File: src/rtl/code_lock_controller.sv
// code_lock_controller
//   Four-colour code lock sequencer. An attempt starts when S is sampled high
//   in IDLE; four {R,G,B} codes are then captured on consecutive clocks while S
//   stays high, compared with the stored key, and a match holds the door
//   unlock U for OPEN_CYCLES clocks. Consecutive failures are counted and
//   MAX_FAILS of them force a LOCKOUT_CYCLES lockout.
//
//   Optional feature macro: CODE_KEY_PROG_EN
//     defined   : Prog high in OPEN enters PROG, the next four codes become the
//                 new key (kept until reset).
//     undefined : Prog is ignored and the key is fixed at DEFAULT_KEY.
//
// Ports
//   Clk      in   system clock, posedge
//   Rst      in   asynchronous active-low reset
//   S        in   start/hold, must stay high during entry
//   R,G,B    in   colour buttons, sampled together as code {R,G,B}
//   Prog     in   key programming request (only with CODE_KEY_PROG_EN)
//   U        out  door unlock, registered
//   Locked   out  lockout active, registered
//   FailCnt  out  consecutive failed attempts
//   State    out  FSM state encoding (debug)

module code_lock_controller #(
    parameter logic [11:0] DEFAULT_KEY    = 12'h88C,
    parameter int unsigned MAX_FAILS      = 3,
    parameter int unsigned OPEN_CYCLES    = 8,
    parameter int unsigned LOCKOUT_CYCLES = 16
) (
    input  logic       Clk,
    input  logic       Rst,
    input  logic       S,
    input  logic       R,
    input  logic       G,
    input  logic       B,
    input  logic       Prog,
    output logic       U,
    output logic       Locked,
    output logic [1:0] FailCnt,
    output logic [2:0] State
);

    typedef enum logic [2:0] {
        ST_IDLE    = 3'd0,
        ST_ENTRY   = 3'd1,
        ST_CHECK   = 3'd2,
        ST_OPEN    = 3'd3,
        ST_LOCKOUT = 3'd4,
        ST_PROG    = 3'd5
    } state_e;

    localparam logic [7:0] OPEN_LOAD = 8'(OPEN_CYCLES);
    localparam logic [7:0] LOCK_LOAD = 8'(LOCKOUT_CYCLES);
    localparam logic [2:0] FAIL_MAX3 = 3'(MAX_FAILS);
    localparam logic [1:0] FAIL_MAX2 = 2'(MAX_FAILS);

    state_e      state_q;
    logic        u_q;
    logic        locked_q;
    logic [1:0]  fail_q;
    logic [1:0]  idx_q;
    logic [11:0] cap_q;
    logic [7:0]  timer_q;

    logic [2:0]  code_d;
    logic [3:0]  base_d;
    logic [2:0]  fail_inc_d;

    assign code_d     = {R, G, B};
    // 3*idx as idx + 2*idx, kept at 4 bits to index the 12-bit capture register
    assign base_d     = {2'b00, idx_q} + {1'b0, idx_q, 1'b0};
    // one bit wider so MAX_FAILS == 3 compares without wrapping
    assign fail_inc_d = {1'b0, fail_q} + 3'd1;

`ifdef CODE_KEY_PROG_EN
    logic [11:0] key_q;
`else
    logic [11:0] key_q;
    logic        prog_unused;
    assign key_q       = DEFAULT_KEY;
    assign prog_unused = Prog;
`endif

    always_ff @(posedge Clk or negedge Rst) begin
        if (!Rst) begin
            state_q  <= ST_IDLE;
            u_q      <= 1'b0;
            locked_q <= 1'b0;
            fail_q   <= '0;
            idx_q    <= '0;
            cap_q    <= '0;
            timer_q  <= '0;
`ifdef CODE_KEY_PROG_EN
            key_q    <= DEFAULT_KEY;
`endif
        end else begin
            case (state_q)
                ST_IDLE: begin
                    if (S) begin
                        state_q <= ST_ENTRY;
                        idx_q   <= '0;
                    end
                end

                ST_ENTRY: begin
                    if (!S) begin
                        state_q <= ST_IDLE;
                    end else begin
                        cap_q[base_d +: 3] <= code_d;
                        idx_q              <= idx_q + 2'd1;
                        if (idx_q == 2'd3) begin
                            state_q <= ST_CHECK;
                        end
                    end
                end

                ST_CHECK: begin
                    if (cap_q == key_q) begin
                        state_q <= ST_OPEN;
                        u_q     <= 1'b1;
                        timer_q <= OPEN_LOAD;
                        fail_q  <= '0;
                    end else if (fail_inc_d == FAIL_MAX3) begin
                        state_q  <= ST_LOCKOUT;
                        locked_q <= 1'b1;
                        timer_q  <= LOCK_LOAD;
                        fail_q   <= FAIL_MAX2;
                    end else begin
                        state_q <= ST_IDLE;
                        fail_q  <= fail_inc_d[1:0];
                    end
                end

                ST_OPEN: begin
`ifdef CODE_KEY_PROG_EN
                    // programming request wins over timer expiry
                    if (Prog) begin
                        state_q <= ST_PROG;
                        u_q     <= 1'b0;
                        idx_q   <= '0;
                    end else
`endif
                    if (timer_q == 8'd1) begin
                        state_q <= ST_IDLE;
                        u_q     <= 1'b0;
                    end else begin
                        timer_q <= timer_q - 8'd1;
                    end
                end

                ST_LOCKOUT: begin
                    if (timer_q == 8'd1) begin
                        state_q  <= ST_IDLE;
                        locked_q <= 1'b0;
                        fail_q   <= '0;
                    end else begin
                        timer_q <= timer_q - 8'd1;
                    end
                end

`ifdef CODE_KEY_PROG_EN
                ST_PROG: begin
                    cap_q[base_d +: 3] <= code_d;
                    idx_q              <= idx_q + 2'd1;
                    if (idx_q == 2'd3) begin
                        // the 4th code is not yet in cap_q, splice it in directly
                        key_q   <= {code_d, cap_q[8:0]};
                        state_q <= ST_IDLE;
                    end
                end
`endif

                default: begin
                    state_q  <= ST_IDLE;
                    u_q      <= 1'b0;
                    locked_q <= 1'b0;
                end
            endcase
        end
    end

    assign U       = u_q;
    assign Locked  = locked_q;
    assign FailCnt = fail_q;
    assign State   = state_q;

endmodule

File: config.mk
export PLATFORM = ihp-sg13g2
export DESIGN_NAME = code_lock_controller
export DESIGN_NICKNAME = d
export VERILOG_FILES = /design/src/rtl/code_lock_controller.sv
export SDC_FILE = /design/constraint.sdc
export NUM_CORES = 1
export LEC_CHECK = 0
export ABC_AREA = 0
export BUFFER_PORTS_ARGS = -buffer_cell sg13g2_buf_2
export CAP_MARGIN = 20
export CORE_MARGIN = 24
export CORE_UTILIZATION = 35
export CTS_BUF_LIST = sg13g2_buf_2
export DETAILED_ROUTE_END_ITERATION = 8
export GPL_ROUTABILITY_DRIVEN = 0
export SYNTH_ARGS = -nofsm -noshare
export SYNTH_HDL_FRONTEND = slang
export SYNTH_SLANG_ARGS = --single-unit
File: constraint.sdc
create_clock -name Clk -period 3.05 [get_ports Clk]
set_input_delay 0.305 -clock Clk [delete_from_list [all_inputs] [get_ports Clk]]
set_output_delay 0.305 -clock Clk [all_outputs]
set_load 0.01 [all_outputs]
After elaboration in Yosys (flattened, before gate mapping)
Index checks and enable logic that the tools add are counted.

Add/sub/neg operators: 5. Equality and inequality tests: 19. Shift-type cells: 2. Mux-type cells: 25. Bitwise gates (word level): 2. Reduce and logical (&&, ||, !) cells: 14.

Operators with widths (number): 2-to-1 mux 8 bit (3); 2-to-1 mux 3 bit (6); != test 2 bit (second input constant) (8); case mux 8 bit (2 select lines) (1); bitwise mux 12 bit (1); == test 12 bit (second input constant) (1); case mux 3 bit (4 select lines) (1); AND reduction 3 bit (4); variable shift 3 x 6 -> 12 bit (first input constant) (1); variable part select 3 x 6 -> 12 bit (1); 2-to-1 mux 2 bit (5); == test 3 x 2 -> 1 bit (second input constant) (3); == test 8 x 1 -> 1 bit (second input constant) (1); case mux 2 bit (2 select lines) (2); subtractor 8 x 1 -> 8 bit (second input constant) (1); != test 3 bit (second input constant) (2); negation 4 -> 6 bit (1); case mux 1 bit (3 select lines) (2); nonzero test 2 bit (3); OR reduction 3 bit (2); adder 2 x 3 -> 4 bit (1); 2-to-1 mux 1 bit (4); AND reduction 2 bit (2); AND reduction 4 bit (1); 9 further kinds (10).

Register bits after elaboration: 29. Input port bits: 7. Output and inout bits: 7. Logic and storage cells: 74.

Logic depth before layout (Yosys ltp)
Gate-level depths: netlist of run 1.

Depth in word-level cells: 5. Depth in mapped cells: 6. Gate-level depth less buffers: 5.

Worst setup path after synthesis of run 1
OpenSTA, ideal clock, no wires.

Path type: reg2reg. Start: register state_q[1] (netlist: State[1]). End: register cap_q[1]. Data arrival time: 995 ps. Slack: 1932 ps. Cell stages (with the launch flop): 5. Path buffers: 0. Clock period less this slack: 1118 ps. Cells stage by stage: dfrbpq_1 nor2_1 nand3_1 nor3_1 mux2_2.

Longest elaborated chain between the ends: 2.

RTL lines: start, declared (RTL line 57) `state_e state_q;`; start signal, assigned (RTL line 86) `state_q <= ST_IDLE;`; start signal, assigned (RTL line 100) `state_q <= ST_ENTRY;`; start signal, assigned (RTL line 107) `state_q <= ST_IDLE;`; == test 3 x 1 -> 1 bit (RTL line 97) `case (state_q)`; AND reduction 2 bit (no line); end signal, assigned by index (RTL line 109) `cap_q[base_d +: 3] <= code_d;`; end, declared (RTL line 62) `logic [11:0] cap_q;`.

Every way passes these cells. A chain may end at the register's enable or synchronous reset.

Worst setup path after layout of run 1
Ends and elaborated chain as after synthesis.

==> results of run 1 <==
-- Yosys cell counts --
cell type | count | share of area
nor3_1 | 2 | 0.0068
nor4_2 | 1 | 0.0082
dfrbpq_1 | 29 | 0.54
a22oi_1 | 3 | 0.012
nand2_1 | 11 | 0.030
nand4_1 | 2 | 0.0082
nand3b_1 | 1 | 0.0048
a21oi_1 | 16 | 0.055
and3_1 | 1 | 0.0048
buf_4 | 1 | 0.0055
and2_1 | 5 | 0.017
o21ai_1 | 13 | 0.044
nor2b_1 | 6 | 0.021
nand2b_1 | 8 | 0.027
mux2_2 | 1 | 0.0075
or2_1 | 3 | 0.010
a21o_1 | 8 | 0.038
nor4_1 | 3 | 0.012
nand3_1 | 4 | 0.014
mux2_1 | 10 | 0.068
nor2b_2 | 1 | 0.0048
nor2_1 | 12 | 0.033
inv_1 | 7 | 0.014
nand2_2 | 1 | 0.0041
nor3_2 | 2 | 0.012
-- area by class of cell --
class	instances	area share
clock buffers	9	0.0284
clock inverters	3	0.00567
inverters	7	0.0132
multi-input cells	114	0.409
flip-flops and latches	29	0.493
repair buffers	17	0.0504
-- worst max-delay path, stage by stage (launching register included) --
cell and delay, ns:
dfrbpq_1 0.25, nor2_1 0.14, nand3_1 0.25, nor3_1 0.30, mux2_2 0.24
-- kinds of logic (layout without fill, tap and decap cells) --
family                 Yosys count  in the layout  share of synthesized area
AND/OR/NAND/NOR                 63             63                      0.218
AO/OA/AOI/OAI                   40             40                      0.150
flip-flops                      29             29                      0.536
multiplexers                    11             11                     0.0760
buffers and inverters            8             36                     0.0199
-- power groups by stage --
| stage | Combinational [mW] | Clock (mW) | Sequential, mW |
|---|---|---|---|
| global route | 0.426 | 0.167 | 0.825 |
| detailed placement | 0.376 | 0 | 0.818 |
| CTS | 0.381 | 0.151 | 0.810 |
| global placement | 0.371 | 0 | 0.812 |
| finish | 0.378 | 0.146 | 0.809 |
| floorplan | 0.277 | 0 | 0.807 |
-- sequential cells by signal, indices dropped and copies added (netlist names) --
name	flops
cap_q	12
timer_q	8
State	3
FailCnt	2
idx_q	2
Locked	1
U	1
-- how the worst min path moves through the flow --
stage                     slack [ns]        to
after floorplan                 0.28  cap_q[4]
after global placement          0.29    Locked
after detailed placement        0.29    Locked
after CTS                       0.24  cap_q[5]
after global routing            0.23  cap_q[5]
final                           0.25  cap_q[5]
-- layer usage --
metal,GRT usage,vias to the layer above,routed length [µm],part of all wire
Metal1,-,605,-,-
Metal3,0.0569,17,1960,0.46
Metal4,0,0,43,0.010
Metal2,0.0877,504,2260,0.53
Metal5,0,-,0,0
==> out/metrics.yaml, run 1 <==
job:
  max_cap_violations: 0
global_route:
  grt_max_degree: 9
  grt_usage: 0.0353
  grt_pass1_wl_mm: 6.95
  grt_pass1_vias: 1185
  grt_remaining_overflow: 0
  antenna_found_initial: 0
floorplanning:
  start_util: 0.367
  core_area_mm2: 0.00722
  die-area_mm2: 0.0182
  num_rows: 22
  ioPinCount: 14
  die_w_um: 135
  nWellTaps: 0
  die_y_um: 135
layout:
  final_cell_mix: "29 x dfrbpq_1, 21 x buf_2, 16 x a21oi_1"
  ff_latch_area_mm2: 0.00142
  num_antenna_cells: 0
  final_area_mm2: 0.00288
  final_common_cell: "dfrbpq_1"
  layout-drive-gt1-share: 0.151
  fillerInstances: 465
  area_delta_synth_final_pct: 8.62
  final_cells: 179
  nets: 185
  post-route-util: 0.399
  multi_input_area_mm2: 0.00118
placed_design:
  io_buffers: 12
  post-place-ws_ns: 1.77
  post_dp_cell_area_mm2: 0.00278
  place_hpwl_mm: 3.24
  dp.cells: 167
setup_path:
  r2r_setup_slack_ns: 1.76
  r2r-end: "cap_q[1]"
  reg2reg_from: "State[1]"
  crit_path_start: "State[1]"
  worstRegToRegCells: 4
  cp-start-kind: "flop"
  setup.worst_path.end: "cap_q[1]"
  cp.required_ns: 3.17
  crit_type: "flop to flop"
  arrival_ns: 1.41
  cp_max_fo: 8
  critPathCaptureType: "flop"
sta:
  timing.fmax_mhz: 773
  skew_ns: 0.00868
  fin_setup_tns_ns: 0
  drv_fanout: 0
  slew-limit-headroom: 0.880
  tightest_slew_ns: 0.302
  fin_ws_ns: 1.76
  finalCritPeriodShare: 0.424
  rsz0062_at_grt: "false"
  timing.hold.ws_ns: 0.252
  hold_viol_final: 0
  finalCriticalPeriod_ns: 1.29
  finalSetupViolations: 0
  slew_viol_final: 0
detailed_routing:
  drtPass1Iterations: 4
  drc: 0
  initialDrtViolationCount: 45
  post_drt_via_cell_ratio: 6.29
  via_count: 1126
  drt_wl_total_mm: 4.26
  ant_nets: 0
  drt-wirelength-per-cell_um: 23.8
pwr:
  p_per_area_mw_per_mm2: 463
  power.switching_mw: 0.360
  p_int_mw: 0.973
  switching_share: 0.270
  p_leak_nw: 281
  peakVddDrop_uv: 2450
  clkPwrFrac: 0.110
  p_total_mw: 1.33
  power_frac_comb: 0.284
  p_seq_frac: 0.607
clock_tree:
  clk_path_buf_depth: 2
  cts_max_level: 3
  clkSinkCount: 29
  cts_hold_buffers: 0
  cts_tree: "built"
  post-cts-setup-buffer-count: 0
  cts_root_buffer: "buf_2"
  ctsResizeCount: 0
  clock_latency_ns: 0.24
  cts_made_buffers: 9
  clk_pin_slew_ns: 0.05
synthesis:
  synth.distinct_cells: 25
  syn_area_mm2: 0.00265
  mappedNetlistNets: 158
  synth_cells: 151
  synth_seq_cells: 29
  seq_area_frac_synth: 0.536
  ys_warn_count: 1
  avgSynthCellArea_um2: 17.6
outcome:
  status: "completed"
hold_path:
  hp-class: "input pin to flop"
  hold_depth: 3
  min_from: "R"
(Power assumes the default switching activity.)
==> run 2: changes to the inputs <==
Settings changed: ABC_AREA 0 to 1.
Clock period 3.05 ns to 1.05 ns, I/O delays scaled along.
==> run 2 against run 1 <==
- fmax increased by 31%
- cell count increased by 39%
- sequential share of layout area decreased by 5.5 points
- first-iteration DRC count increased by 18%
- flip-flop and latch count unchanged
- largest power group unchanged
- combinational power increased to 3.6 times the previous value
- via count increased by 17%
- worst setup slack got worse by 1.7 ns
- sequential power increased to 2.9 times the previous value
- largest cell class unchanged
==> out/metrics.yaml, run 2 <==
layout:
  nets: 255
  fillerInstances: 469
  final_common_cell: "nand2_1"
  top_register: "cap_q"
  post-route-util: 0.442
  num_antenna_cells: 0
  multi_input_area_mm2: 0.00128
  final_cell_mix: "59 x nand2_1, 25 x buf_2, 23 x dfrbpq_1, 23 x buf_1"
  ff_latch_area_mm2: 0.00143
  area_delta_synth_final_pct: 17.4
  largest_reg_flops: 12
  final_area_mm2: 0.00326
  layout-drive-gt1-share: 0.225
clock_tree:
  clock_latency_ns: 0.24
  cts_made_buffers: 9
  clk_path_buf_depth: 2
  cts_root_buffer: "buf_2"
  clkSinkCount: 29
  cts_tree: "built"
  clk_pin_slew_ns: 0.05
  cts_max_level: 3
  cts_hold_buffers: 0
synthesis:
  ys.flop_type: "dfrbpq_1"
  synth.distinct_cells: 21
  synth_cells: 198
  mappedNetlistNets: 205
  yosysTopAreaCellShare: 0.511
  synth_seq_cells: 29
  avgSynthCellArea_um2: 14.0
  syn_area_mm2: 0.00278
  ys_warn_count: 1
  yosys.cell_count.top_type: "nand2_1"
  seq_area_frac_synth: 0.511
  synth.area.top_cells: "dfrbpq_1 51%, nand2_1 17%, o21ai_1 7.2%"
  yosysTopAreaCell: "dfrbpq_1"
  synth.top_cells.by_count: "64 x nand2_1, 29 x dfrbpq_1, 22 x nor2_1, 22 x o21ai_1, 20 x inv_1"
global_route:
  grt_pass1_vias: 1303
  grt_pass1_wl_mm: 7.41
  grt_remaining_overflow: 0
  antenna_found_initial: 0
  grt_max_degree: 9
  grt_usage: 0.0351
sta:
  finalSetupViolations: 0
  timing.fmax_mhz: 1020
  fin_setup_tns_ns: 0
  tightest_slew_ns: 0.235
  drv_fanout: 0
  finalCritPeriodShare: 0.938
  slew_viol_final: 0
  skew_ns: 0.00963
  finalCriticalPeriod_ns: 0.985
  hold_viol_final: 0
  slew-limit-headroom: 0.906
detailed_routing:
  drtPass1Iterations: 4
  post_drt_via_cell_ratio: 5.30
  drc: 0
  ant_nets: 0
  initialDrtViolationCount: 53
  drt_wl_total_mm: 4.61
  drt-wirelength-per-cell_um: 18.5
  via_count: 1319
outcome:
  status: "completed"
setup_path:
  crit_type: "flop to flop"
  critPathCaptureType: "flop"
  arrival_ns: 1.10
  cp.required_ns: 1.17
  cp-start-kind: "flop"
  cp_max_fo: 6
floorplanning:
  die_y_um: 137
  die_w_um: 137
  die-area_mm2: 0.0188
  core_area_mm2: 0.00738
  ioPinCount: 14
  nWellTaps: 0
  num_rows: 22
  start_util: 0.376
placed_design:
  io_buffers: 12
  place_hpwl_mm: 3.49
  post_dp_cell_area_mm2: 0.00304
pwr:
  p_per_area_mw_per_mm2: 1270
  p_leak_nw: 268
  p_total_mw: 4.14
  peakVddDrop_uv: 8580
job:
  max_cap_violations: 0
hold_path:
  hp-class: "input pin to flop"
run 2: changes by cell type after synthesis, sizes merged, moves of 5 or more:
| cell | previous run | this run |
|---|---|---|
| nor2 | 12 | 23 |
| nand2 | 12 | 66 |
| inv | 7 | 22 |
| and2 | 5 | 0 |
| a21oi | 16 | 10 |
| o21ai | 13 | 22 |
| a21o | 8 | 1 |
| mux2 | 11 | 0 |
run 2: per-stage QoR:
stage | std cells | hold WS, ns | setup WS (ns)
floorplan | 198 | 0.202 | 0.0481
global placement | 231 | 0.275 | 0.0643
detailed placement | 231 | 0.279 | 0.0422
CTS | 243 | 0.0718 | 0.0198
global route | 249 | 0.0403 | -0.0172
finish | 249 | 0.0679 | 0.0648
run 2: cells by family after synthesis:
kind of cell | share of synthesized area
AND/OR/NAND/NOR | 0.311
AO/OA/AOI/OAI | 0.113
flip-flops | 0.511
buffers and inverters | 0.0496
XOR/XNOR | 0.0157
run 2: area by class of cell:
class,instances,area share
inverter,22,0.0406
clock buffer,9,0.0250
clock inverter,3,0.00500
sequential,29,0.439
timing repair buffer,40,0.100
multi-input combinational,146,0.391
run 2: power by group:
group	switching [mW]	internal (mW)
Combinational	0.785	0.576
Clock	0.254	0.176
Sequential	0.214	2.13
run 2: critical path, cell delays in order, from the launching register on:
cell      delay [ns]
dfrbpq_2        0.20
nor2_2          0.07
nand2_2         0.07
nor2_1          0.08
nand2_2         0.08
nand2_2         0.06
nor2b_2         0.18
nand2_1         0.08
nand2_1         0.04
run 2: worst paths after layout:
path                           from          to  cells after the start  slack (ns)
setup / recovery           cap_q[0]  timer_q[4]                      8        0.06
hold / removal                    S    idx_q[0]                      3        0.07
setup reg to reg           cap_q[0]  timer_q[4]                      8        0.06
hold reg to reg                   U           U                      2        0.29
max in group asynchronous       Rst  timer_q[4]                      2        0.65
min in group asynchronous       Rst    idx_q[0]                      1        0.09
run 2: what timing repair did:
action | in CTS | in global routing
gates resized for setup | 0 | 24
setup endpoints to repair | 0 | 24
setup buffers | 0 | 6
run 2: layer usage:
layer / wire length (µm) / share of wire / track usage
Metal2: 2500 / 0.54 / 0.0866
Metal4: 75 / 0.016 / 0
Metal3: 2040 / 0.44 / 0.0570
Metal5: 0 / 0 / 0
